[src/rtl/matmul_result_streamer.sv]
// -----------------------------------------------------------------------------
// matmul_result_streamer
// Downstream stage of the 3x3 matmul core. It captures one frame of N_ELEM
// result words, arriving row-major C00..C22. It then replays the frame as
// 2*N_ELEM bytes on a narrow output port, low byte first for each word. The
// pace of the output is set by an off-chip read-request pin: each rising edge
// of rd_req moves the output on by one byte.
//
// Ports
//   clk, rst_n   clock; asynchronous active-low reset
//   clear        synchronous abort: back to IDLE, pointers and frame_err cleared
//   in_valid     result word valid
//   in_data      result word
//   in_last      marks the final word of a frame
//   in_ready     a word is accepted when in_valid & in_ready (low only in DRAIN)
//   rd_req       asynchronous pin; each rising edge advances one byte in DRAIN
//   out_byte     current byte (0 in IDLE/FILL, 8'hFF in DONE)
//   out_valid    out_byte holds a frame byte
//   out_last     out_byte is the final byte of the frame
//   done         frame fully read out
//   frame_err    sticky framing error (in_last misplaced or missing)
// -----------------------------------------------------------------------------
module matmul_result_streamer #(
    parameter int DATA_W = 16,
    parameter int OUT_W  = 8,
    parameter int N_ELEM = 9
) (
    input  logic              clk,
    input  logic              rst_n,
    input  logic              clear,
    input  logic              in_valid,
    input  logic [DATA_W-1:0] in_data,
    input  logic              in_last,
    output logic              in_ready,
    input  logic              rd_req,
    output logic [OUT_W-1:0]  out_byte,
    output logic              out_valid,
    output logic              out_last,
    output logic              done,
    output logic              frame_err
);

    localparam int N_BYTES = 2 * N_ELEM;
    localparam int RD_W    = $clog2(N_BYTES);
    localparam int WR_W    = $clog2(N_ELEM);

    localparam logic [RD_W-1:0] RD_LAST = RD_W'(N_BYTES - 1);
    localparam logic [WR_W-1:0] WR_LAST = WR_W'(N_ELEM - 1);

    typedef enum logic [1:0] {
        ST_IDLE  = 2'd0,
        ST_FILL  = 2'd1,
        ST_DRAIN = 2'd2,
        ST_DONE  = 2'd3
    } state_t;

    state_t             state_r, state_s;
    logic [WR_W-1:0]    wr_ptr_r, wr_ptr_s;
    logic [RD_W-1:0]    rd_ptr_r, rd_ptr_s;
    logic               frame_err_r, frame_err_s;
    logic [DATA_W-1:0]  mem_r [N_ELEM];
    logic               wr_en_s;
    logic [WR_W-1:0]    wr_addr_s;
    logic               accept_s;
    logic               sync1_r, sync2_r, sync3_r;
    logic               rd_edge_s;
    logic [OUT_W-1:0]   out_byte_r, out_byte_s;
    logic               out_valid_r, out_valid_s;
    logic               out_last_r, out_last_s;
    logic               done_r, done_s;

    // Picks the high or low half of a result word.
    function automatic logic [OUT_W-1:0] sel_byte(input logic [DATA_W-1:0] word,
                                                  input logic              hi);
        return hi ? word[DATA_W-1:OUT_W] : word[OUT_W-1:0];
    endfunction

    assign in_ready  = (state_r != ST_DRAIN);
    assign accept_s  = in_valid & in_ready & ~clear;
    assign rd_edge_s = sync2_r & ~sync3_r;

    assign out_byte  = out_byte_r;
    assign out_valid = out_valid_r;
    assign out_last  = out_last_r;
    assign done      = done_r;
    assign frame_err = frame_err_r;

    // rd_req two-flop synchronizer plus history flop for rising-edge detection.
    always_ff @(posedge clk or negedge rst_n) begin
        if (!rst_n) begin
            sync1_r <= 1'b0;
            sync2_r <= 1'b0;
            sync3_r <= 1'b0;
        end else begin
            sync1_r <= rd_req;
            sync2_r <= sync1_r;
            sync3_r <= sync2_r;
        end
    end

    // Frame buffer; contents are don't-care after reset, so it has no reset.
    always_ff @(posedge clk) begin
        if (wr_en_s) begin
            mem_r[wr_addr_s] <= in_data;
        end
    end

    // State, pointer and registered-output update.
    always_ff @(posedge clk or negedge rst_n) begin
        if (!rst_n) begin
            state_r     <= ST_IDLE;
            wr_ptr_r    <= '0;
            rd_ptr_r    <= '0;
            frame_err_r <= 1'b0;
            out_byte_r  <= '0;
            out_valid_r <= 1'b0;
            out_last_r  <= 1'b0;
            done_r      <= 1'b0;
        end else begin
            state_r     <= state_s;
            wr_ptr_r    <= wr_ptr_s;
            rd_ptr_r    <= rd_ptr_s;
            frame_err_r <= frame_err_s;
            out_byte_r  <= out_byte_s;
            out_valid_r <= out_valid_s;
            out_last_r  <= out_last_s;
            done_r      <= done_s;
        end
    end

    // Next-state, pointer and buffer-write decode; clear overrides everything.
    always_comb begin
        state_s     = state_r;
        wr_ptr_s    = wr_ptr_r;
        rd_ptr_s    = rd_ptr_r;
        frame_err_s = frame_err_r;
        wr_en_s     = 1'b0;
        wr_addr_s   = (state_r == ST_FILL) ? wr_ptr_r : '0;
        if (clear) begin
            state_s     = ST_IDLE;
            wr_ptr_s    = '0;
            rd_ptr_s    = '0;
            frame_err_s = 1'b0;
        end else begin
            case (state_r)
                ST_IDLE, ST_DONE: begin
                    if (accept_s) begin
                        wr_en_s  = 1'b1;
                        rd_ptr_s = '0;
                        // A one-word "frame" is a framing error like any short frame.
                        if (in_last) begin
                            frame_err_s = 1'b1;
                            state_s     = ST_IDLE;
                            wr_ptr_s    = '0;
                        end else begin
                            state_s  = ST_FILL;
                            wr_ptr_s = WR_W'(1);
                        end
                    end else begin
                        state_s = state_r;
                    end
                end
                ST_FILL: begin
                    if (accept_s) begin
                        wr_en_s = 1'b1;
                        if (wr_ptr_r == WR_LAST) begin
                            // Final slot: drain even if in_last is missing.
                            state_s  = ST_DRAIN;
                            rd_ptr_s = '0;
                            if (!in_last) begin
                                frame_err_s = 1'b1;
                            end else begin
                                frame_err_s = frame_err_r;
                            end
                        end else if (in_last) begin
                            frame_err_s = 1'b1;
                            state_s     = ST_IDLE;
                            wr_ptr_s    = '0;
                        end else begin
                            wr_ptr_s = wr_ptr_r + WR_W'(1);
                        end
                    end else begin
                        state_s = state_r;
                    end
                end
                ST_DRAIN: begin
                    if (rd_edge_s) begin
                        if (rd_ptr_r == RD_LAST) begin
                            state_s = ST_DONE;
                        end else begin
                            rd_ptr_s = rd_ptr_r + RD_W'(1);
                        end
                    end else begin
                        state_s = state_r;
                    end
                end
                default: begin
                    state_s  = ST_IDLE;
                    wr_ptr_s = '0;
                    rd_ptr_s = '0;
                end
            endcase
        end
    end

    // Output decode from the next state so the outputs register with it.
    always_comb begin
        out_byte_s  = '0;
        out_valid_s = 1'b0;
        out_last_s  = 1'b0;
        done_s      = 1'b0;
        case (state_s)
            ST_IDLE, ST_FILL: begin
                out_byte_s = '0;
            end
            ST_DRAIN: begin
                out_byte_s  = sel_byte(mem_r[rd_ptr_s[RD_W-1:1]], rd_ptr_s[0]);
                out_valid_s = 1'b1;
                out_last_s  = (rd_ptr_s == RD_LAST);
            end
            ST_DONE: begin
                out_byte_s = {OUT_W{1'b1}};
                done_s     = 1'b1;
            end
            default: begin
                out_byte_s = '0;
            end
        endcase
    end

endmodule

[config.mk]
export PLATFORM = ihp-sg13g2
export DESIGN_NAME = matmul_result_streamer
export DESIGN_NICKNAME = d
export VERILOG_FILES = /design/src/rtl/matmul_result_streamer.sv
export SDC_FILE = /design/constraint.sdc
export NUM_CORES = 1
export LEC_CHECK = 0
export CAP_MARGIN = 20
export CORE_MARGIN = 20
export CORE_UTILIZATION = 53
export CTS_BUF_LIST = sg13g2_buf_16
export DETAILED_ROUTE_END_ITERATION = 16
export DONT_BUFFER_PORTS = 1
export GPL_TIMING_DRIVEN = 0
export HOLD_SLACK_MARGIN = 0.06
export PLACE_DENSITY_LB_ADDON = 0.15
export RECOVER_POWER = 50
export SYNTH_ARGS = -nofsm -noshare
export SYNTH_HDL_FRONTEND = slang
export SYNTH_SLANG_ARGS = --single-unit
export TNS_END_PERCENT = 5
[constraint.sdc]
create_clock -name clk -period 2.6 [get_ports clk]
set_input_delay 0 -clock clk [delete_from_list [all_inputs] [get_ports clk]]
set_output_delay 0 -clock clk [all_outputs]
set_load 0.02 [all_outputs]
==> flow_metrics.tcl, run 1 <==
set metrics [dict create \
    crit_fanout 8 \
    ioPinCount 35 \
    ant_nets 0 \
    tightest_slew_ns 0.420 \
    core_area_um2 27300 \
    wl_metal3_um 13700 \
    ir_drop_uv 8720 \
    cts_sinks 170 \
    place.gp.congestion 0.471 \
    post-dp-hpwl_um 21700 \
    grt_max_degree 27 \
    synth.most_common_cell "mux2_1" \
    grt_util_all_layers_pct 9.53 \
    num_antenna_cells 0 \
    initialDrtViolationCount 294 \
    path_clk_slew_ns 0.02 \
    p_per_area_nw_per_um2 404 \
    synth_cells 647 \
    via_count 5609 \
    ys_seq_area_share_pct 55.6 \
    post-route-period-util_pct 93.8 \
    drc 0 \
    multi_input_area_um2 5930 \
    die_h_um 208 \
    areaGrowthSynthToFinish_pct 26.7 \
    setup_viol 0 \
    seq_area_um2 8330 \
    ctsLongestPathBuffers 3 \
    die_w_um 208 \
    netlist_top_cells_count "193 x mux2_1, 170 x dfrbpq_1, 37 x o21ai_1" \
    routed_wl_um 30300 \
    min_period_ns 2.44 \
    ys.warnings.count 1 \
    power_w 0.00768 \
    fanout_violations 1 \
    maxSlewViolCount 0 \
    synth_top_area_share_pct 55.6 \
    finClkSkew_ns 0.00530 \
    cts_root_buf "buf_16" \
    insertion_delay_ns 0.29 \
    cp.required_ns 2.75 \
    slew_headroom_pct 83.2 \
    synth_area_um2 15000 \
    antenna_found_initial 0 \
    avgSynthCellArea_um2 23.2 \
    cap_violations 0 \
    start_kind "flip-flop" \
    fmax_mhz 410 \
    drive_gt1_share_pct 10.3 \
    tap_cells 0 \
    hold_viol_final 0 \
    arrival_ns 2.58 \
    synth_flop_cell "dfrbpq_1" \
    hold_path.class "input port to flip-flop" \
    nNetsFinal 931 \
    n_fill_cell 1147 \
    synth_cell_types 37 \
    vias_per_cell 6.12 \
    whs_ns 0.130 \
    avgRoutedWirePerCell_um 33.1 \
    grt_pass1_vias 6009 \
    yosysTopAreaCell "dfrbpq_1" \
    cts_buffers 49 \
    io_buffers 0 \
    dr.pass1.iters 4 \
    cts_setup_buffers 0 \
    die_area_um2 43300 \
    end_kind "flip-flop" \
    rows 43 \
    grt_pass1_wl_um 45200 \
    cts_tree "done" \
    crit_type "flip-flop to flip-flop" \
    start_util_pct 54.9 \
    cts-htree-levels 5 \
    status "complete, but fails checks" \
    wl_metal4_um 1110 \
    rsz0062_at_grt "no" \
    synth.ff_latch_count 170 \
    synth.area.top_cells "dfrbpq_1 56%, mux2_1 23%, mux4_1 3.6%" \
    p_leak_nw 677 \
    wl_metal2_um 15500 \
    violations "fanout limit" \
    overflow 0 \
]
==> per-layer routing <==
metal / GRT usage (%) / up-vias / part of all wire (%)
Metal1: - / 2847 / -
Metal4: 0.0103 / 5 / 3.7
Metal3: 15.4 / 145 / 45
Metal2: 23.5 / 2612 / 51
Metal5: 0 / - / 0.079
==> worst max-delay path, cell delays in order, from the launching register on <==
cell and delay, ns:
dfrbpq_1 0.18, buf_8 0.08, nor2b_2 0.16, inv_4 0.07
buf_1 0.15, and2_1 0.11, buf_4 0.09, o21ai_1 0.17
nand2_2 0.20, inv_2 0.08, buf_8 0.09, buf_2 0.23
nand2_2 0.29, nor4_2 0.17, or4_1 0.14, o21ai_1 0.07
==> sequential cells by signal, indices dropped and copies added (netlist names) <==
| name | flops |
|---|---|
| frame_err | 1 |
| out_valid | 1 |
| mem_r | 144 |
| out_last | 1 |
| sync3_r | 1 |
| done | 1 |
| sync1_r | 1 |
| sync2_r | 1 |
| state_r | 2 |
| wr_ptr_r | 4 |
| out_byte | 8 |
| rd_ptr_r | 5 |
==> what timing repair did <==
| item | 4_1_cts | 5_1_grt |
|---|---|---|
| gates resized for setup | 4 | 2 |
| pin swaps | 1 | 1 |
| endpoints found under the setup margin | 7 | 8 |
| hold buffers | 22 | 0 |
| endpoints found under the hold margin | 75 | 0 |
==> cells in the final DEF (no fill, tap or decap), drive strengths merged <==
cell,netlist,layout
mux2,193,193
nand3,8,8
nor2b,16,16
nor2,23,23
nand4,5,5
tiehi,1,144
dfrbpq,170,170
mux4,14,14
and2,6,6
o21ai,37,37
inv,15,25
and3,3,3
or2,5,5
and4,1,1
nand2b,5,5
nand3b,4,4
buf,61,156
nand2,27,27
nor4,11,11
nor3,11,11
a21oi,11,11
or3,2,2
a22oi,3,3
xor2,1,1
a21o,3,3
dlygate4sd3,0,22
or4,8,8
a221oi,3,3
==> power by group <==
| group | switching (W) | internal [W] |
|---|---|---|
| combinational | 0.000118 | 0.000128 |
| clock | 0.00102 | 0.00274 |
| sequential | 0.0000293 | 0.00365 |
==> stage by stage <==
stage / cells / instance area [um^2] / setup slack, ns / utilization, % / TNS, ns
after global routing: 917 / 19000 / 0.0176 / 69.6 / 0
after floorplan: 790 / 16000 / 0.960 / - / 0
final: 917 / 19000 / 0.161 / 69.6 / 0
after detailed placement: 831 / 16300 / -0.113 / 59.8 / -0.393
after CTS: 912 / 19000 / 0.0211 / 69.5 / 0
after global placement: 790 / 16000 / 0.626 / 58.7 / 0
==> final cells by class <==
type                            count  share of cell area, %
Clock inverter                     10                  0.287
Sequential cell                   170                   43.8
Timing Repair Buffer               68                   3.71
Buffer                             61                   3.21
Multi-Input combinational cell    400                   31.2
Tie cell                          144                   5.50
Clock buffer                       49                   11.7
Inverter                           15                  0.525
==> worst paths after layout <==
kind | from | end | slack (ns) | cells past startpoint
min | rd_req | sync1_r | 0.13 | 1
min reg2reg | sync1_r | sync2_r | 0.19 | 0
max in group asynchronous | rst_n | wr_ptr_r[0] | 1.60 | 4
max | state_r[1] | out_byte[2] | 0.16 | 15
max reg2reg | state_r[1] | out_byte[2] | 0.16 | 15
min in group asynchronous | rst_n | wr_ptr_r[3] | 0.43 | 2
==> cells by family (layout without fill, tap and decap cells) <==
kind of cell    count (synthesis)  after routing  share of synthesized area, %
flops                         170            170                          55.6
xor+xnor                        1              1                        0.0968
buf+inv                        76            203                          4.78
other cells                     1            144                        0.0484
compound gates                 57             57                          3.67
mux                           207            207                          26.9
simple gates                  135            135                          8.93
Power figures use the tool's default switching activity.
==> inputs of run 2 (changes only) <==
--- a/config.mk
+++ b/config.mk
@@ -9,6 +9,7 @@
 export CORE_MARGIN = 20
 export CORE_UTILIZATION = 53
 export CTS_BUF_LIST = sg13g2_buf_16
+export CTS_CLUSTER_DIAMETER = 120
 export DETAILED_ROUTE_END_ITERATION = 16
 export DONT_BUFFER_PORTS = 1
 export GPL_TIMING_DRIVEN = 0
@@ -18,4 +19,4 @@
 export SYNTH_ARGS = -nofsm -noshare
 export SYNTH_HDL_FRONTEND = slang
 export SYNTH_SLANG_ARGS = --single-unit
-export TNS_END_PERCENT = 5
+export TNS_END_PERCENT = 50
==> constraint.sdc (replaced) <==
create_clock -name clk -period 2.9 [get_ports clk]
set_input_delay 0 -clock clk [delete_from_list [all_inputs] [get_ports clk]]
set_output_delay 0 -clock clk [all_outputs]
set_load 0.02 [all_outputs]
==> flow_metrics.tcl, run 2 (synthesis gave the netlist of run 1 again) <==
set metrics [dict create \
    cp.depth 16 \
    r2r_cells 16 \
    core_area_um2 27300 \
    r2r_start "state_r[1]" \
    cp-endpoint "out_byte[2]" \
    stdcell_count 917 \
    avgRoutedWirePerCell_um 33.0 \
    ctsResizeCount 0 \
    arrival_ns 2.86 \
    rsz0062_at_grt "no" \
    whs_ns 0.126 \
    fanout_violations 1 \
    cts-htree-levels 5 \
    insertion_delay_ns 0.28 \
    final_common_cell "mux2_1" \
    setup_tns_ns 0 \
    cp.required_ns 3.04 \
    post-dp-hpwl_um 21700 \
    initialDrtViolationCount 263 \
    hold_viol_final 0 \
    tightest_slew_ns 0.460 \
    cts_sinks 170 \
    largest-register "mem_r" \
    fmax_mhz 368 \
    path_buf_inv 8 \
    cts_buffers 49 \
    largest_reg_flops 144 \
    end_kind "flip-flop" \
    cts_tree "done" \
    die_h_um 208 \
    nNetsFinal 931 \
    maxSlewViolCount 0 \
    ant_nets 0 \
    hold_path.class "input port to flip-flop" \
    io_buffers 0 \
    placement.setup.worst_slack_ns 0.187 \
    drive_gt1_share_pct 9.49 \
    crit_fanout 8 \
    path_clk_slew_ns 0.02 \
    antenna_found_initial 0 \
    p_per_area_nw_per_um2 363 \
    rrSetupSlack_ns 0.18 \
    critical-path-max-stage-delay_ns 0.31 \
    place_inst 831 \
    post-route-period-util_pct 93.7 \
    critPathLaunch "state_r[1]" \
    tap_cells 0 \
    dr.pass1.iters 4 \
    final_cell_mix "193 x mux2_1, 170 x dfrbpq_1, 144 x tiehi" \
    areaGrowthSynthToFinish_pct 26.6 \
    path_cells "buf_8 > nor2b_2 > inv_4 > buf_1 > nand2b_1 > a21o_1 > buf_2 > nand2_1 > buf_4 > buf_1 > buf_4 > buf_1 > mux2_1 > mux4_1 > nor2_1 > o21ai_1" \
    fin_util_pct 69.5 \
    violations "fanout limit" \
    setup_viol 0 \
    finClkSkew_ns 0.00447 \
    cap_violations 0 \
    num_antenna_cells 0 \
    min_period_ns 2.72 \
    vias_per_cell 6.12 \
    cp_top_family "buffers and inverters" \
    cts_root_buf "buf_16" \
    start_kind "flip-flop" \
    ir_drop_uv 7490 \
    worst_slack_ns 0.183 \
    grt_util_all_layers_pct 9.51 \
    die_area_um2 43300 \
    die_w_um 208 \
    place.gp.congestion 0.471 \
    drc 0 \
    start_util_pct 54.9 \
    ioPinCount 35 \
    routed_wl_um 30300 \
    status "complete, but fails checks" \
    reg2reg_to "out_byte[2]" \
    crit_type "flip-flop to flip-flop" \
    overflow 0 \
    via_count 5611 \
    grt_pass1_wl_um 45100 \
    grt_max_degree 27 \
    ctsLongestPathBuffers 3 \
    crit_top_cell "buf_1" \
    p_leak_nw 678 \
    hold_path_startpoint "rd_req" \
    grt_pass1_vias 6005 \
    rows 43 \
    slew_headroom_pct 81.7 \
    worst_path_max_delay_cell "buf_1" \
]
==> run 2: cell count changes in the layout (fill, tap and decap cells not counted) <==
cell and change:
buf_2 -6, buf_1 +6, nand2_2 -1, nand2_1 +1
==> run 2: what timing repair did <==
action | 4_1_cts | 5_1_grt
hold buffers | 22 | 0
hold endpoints to repair | 75 | 0
setup buffers | 0 | 0
==> run 2: final cells by class <==
type / instances / area, um^2
flip-flops and latches: 170 / 8330
fillers: 1146 / 8330
multi-input cells: 400 / 5930
clock buffers: 49 / 2220
tie cells: 144 / 1050
repair buffers: 68 / 693
plain buffers: 61 / 610
inverters: 15 / 99.8
clock inverters: 10 / 54.4
==> run 2: power breakdown <==
group	switching, W	total [W]	internal (W)
clock network	0.000916	0.00337	0.00246
registers	0.0000262	0.00330	0.00327
logic	0.000105	0.000220	0.000115
total	0.00105	0.00689	0.00584
==> run 2: how the worst min path moves through the flow <==
stage                       end  slack [ns]  depth (start not counted)
CTS                 rd_ptr_r[4]        0.06                          4
floorplan               sync1_r        0.03                          0
detailed placement      sync1_r        0.03                          0
global route            sync1_r        0.10                          1
global placement        sync1_r        0.03                          0
finish                  sync1_r        0.13                          1
==> run 2: worst reg2reg max path, delay by kind of cell, from the launching register on <==
kind / cells / stage delay (ns)
AO/OA/AOI/OAI: 2 / 0.23
buffers and inverters: 8 / 1.28
flip-flops: 1 / 0.17
multiplexers: 2 / 0.50
AND/OR/NAND/NOR: 4 / 0.37
==> run 2: routing by layer <==
layer	up-vias	part of all wire (%)	global-route usage, %	routed length (um)
Metal5	-	0.053	0	16
Metal4	6	4.1	0.0103	1230
Metal3	145	45	15.4	13600
Metal2	2611	51	23.5	15400
Metal1	2849	-	-	-
==> run 2: stage by stage <==
step	instance area, um^2	total power, W
floorplan	16000	0.00346
global placement	16000	0.00349
detailed placement	16300	0.00351
CTS	19000	0.00690
global route	19000	0.00705
finish	19000	0.00689
==> inputs of run 3 (changes only) <==
--- a/config.mk
+++ b/config.mk
@@ -7,7 +7,7 @@
 export LEC_CHECK = 0
 export CAP_MARGIN = 20
 export CORE_MARGIN = 20
-export CORE_UTILIZATION = 53
+export CORE_UTILIZATION = 50
 export CTS_BUF_LIST = sg13g2_buf_16
 export CTS_CLUSTER_DIAMETER = 120
 export DETAILED_ROUTE_END_ITERATION = 16
==> flow_metrics.tcl, run 3 (synthesis gave the netlist of run 1 again) <==
set metrics [dict create \
    violations "fanout limit" \
    largest-register "mem_r" \
    worst_path_max_delay_cell "buf_1" \
    cts-htree-levels 5 \
    cp.required_ns 3.05 \
    p_int_w 0.00584 \
    hold_path.class "input port to flip-flop" \
    cts_tree "done" \
    fin_util_pct 64.6 \
    rows 45 \
    ctsLongestPathBuffers 3 \
    hold_viol_final 0 \
    die_h_um 213 \
    status "complete, but fails checks" \
    p_per_area_nw_per_um2 363 \
    place.gp.congestion 0.469 \
    core_area_um2 29400 \
    grt_util_all_layers_pct 9.01 \
    initialDrtViolationCount 263 \
    insertion_delay_ns 0.29 \
    crit_top_cell "buf_1" \
    tightest_slew_ns 0.466 \
    areaGrowthSynthToFinish_pct 26.6 \
    cts_buffers 49 \
    crit_fanout 8 \
    place_inst 832 \
    cts_sinks 170 \
    grt_max_degree 27 \
    start_kind "flip-flop" \
    path_clk_slew_ns 0.02 \
    overflow 0 \
    arrival_ns 2.85 \
    p_leak_nw 798 \
    p_seq_share_pct 47.9 \
    path_cells "buf_8 > nor2b_2 > inv_4 > buf_1 > nand2b_1 > a21o_1 > buf_2 > nand2_1 > buf_4 > buf_1 > buf_4 > buf_1 > mux2_1 > mux4_1 > nor2_1 > o21ai_1" \
    wl_metal4_um 1170 \
    maxSlewViolCount 0 \
    start_util_pct 51.0 \
    wl_metal3_um 13600 \
    routed_wl_um 30100 \
    drive_gt1_share_pct 9.60 \
    end_kind "flip-flop" \
    num_antenna_cells 0 \
    cts_root_buf "buf_16" \
    crit_type "flip-flop to flip-flop" \
    fmax_mhz 371 \
    final_cell_mix "193 x mux2_1, 170 x dfrbpq_1, 144 x tiehi" \
    vias_per_cell 6.09 \
    io_buffers 0 \
    largest_reg_flops 144 \
    slew_headroom_pct 81.4 \
    drc 0 \
    die_w_um 213 \
    rsz0062_at_grt "no" \
    switching_share_pct 15.1 \
    min_period_ns 2.70 \
    finClkSkew_ns 0.00839 \
    placement.setup.worst_slack_ns 0.119 \
    post-dp-hpwl_um 22000 \
    critical-path-max-stage-delay_ns 0.29 \
    stdcell_count 917 \
    post-route-period-util_pct 92.9 \
    p_comb_share_pct 3.2 \
    whs_ns 0.108 \
    rrSetupSlack_ns 0.20 \
    die_area_um2 45400 \
    via_count 5584 \
    switchingPower_w 0.00104 \
    worst_slack_ns 0.205 \
    grt_pass1_wl_um 45100 \
    wl_metal2_um 15400 \
    avgRoutedWirePerCell_um 32.9 \
    dr.pass1.iters 4 \
    n_fill_cell 1366 \
    fanout_violations 1 \
    ioPinCount 35 \
    nNetsFinal 931 \
    grt_pass1_vias 6054 \
    ir_drop_uv 6200 \
    setup_tns_ns 0 \
    cts_setup_buffers 0 \
    ant_nets 0 \
    cap_violations 0 \
    pwr-share-clk_pct 48.9 \
    tap_cells 0 \
    antenna_found_initial 0 \
    final_common_cell "mux2_1" \
    setup_viol 0 \
]
==> run 3: per-layer routing <==
layer / part of all wire (%) / global-route usage [%]
Metal2: 51 / 22.0
Metal3: 45 / 14.7
Metal4: 3.9 / 0.197
Metal5: 0 / 0
==> run 3: area by class of cell <==
type                       count  area, um^2  share of cell area (%)
clock inverter                10        54.4                   0.287
tie                          144        1050                    5.51
inverter                      15        99.8                   0.526
sequential                   170        8330                    43.9
clock buffer                  49        2220                    11.7
buffer                        61         610                    3.21
timing repair buffer          68         695                    3.66
multi-input combinational    400        5930                    31.2
==> run 3: per-stage QoR <==
| step | total power, W | area [um^2] |
|---|---|---|
| finish | 0.00688 | 19000 |
| global route | 0.00703 | 19000 |
| CTS | 0.00690 | 19000 |
| detailed placement | 0.00351 | 16300 |
| global placement | 0.00350 | 16000 |
| floorplan | 0.00346 | 16000 |
==> run 3: final timing paths <==
kind                                  from          end  cells after the start
worst min-delay path                rd_req      sync1_r                      1
min in group asynchronous            rst_n  wr_ptr_r[1]                      2
max in group asynchronous            rst_n  wr_ptr_r[3]                      4
worst min register to register     sync1_r      sync2_r                      0
worst max register to register  state_r[1]  out_byte[4]                     16
worst max-delay path            state_r[1]  out_byte[4]                     16
==> run 3: power by group through the flow <==
stage                     Sequential [W]  Clock (W)  Combinational (W)
final                            0.00330    0.00337           0.000221
after global routing             0.00330    0.00349           0.000242
after CTS                        0.00330    0.00338           0.000216
after detailed placement         0.00332          0           0.000190
after global placement           0.00332          0           0.000179
after floorplan                  0.00331          0           0.000150
==> run 3: what timing repair did <==
item | 4_1_cts | 5_1_grt
endpoints found under the setup margin | 0 | 3
endpoints found under the hold margin | 52 | 0
hold buffers | 22 | 0
gates resized for setup | 0 | 1
==> run 3: critical path, delay by kind of cell (launching register included) <==
kind,cells,cell delay [ns]
simple gates,4,0.41
flops,1,0.18
buf+inv,8,1.29
mux,2,0.48
compound gates,2,0.23
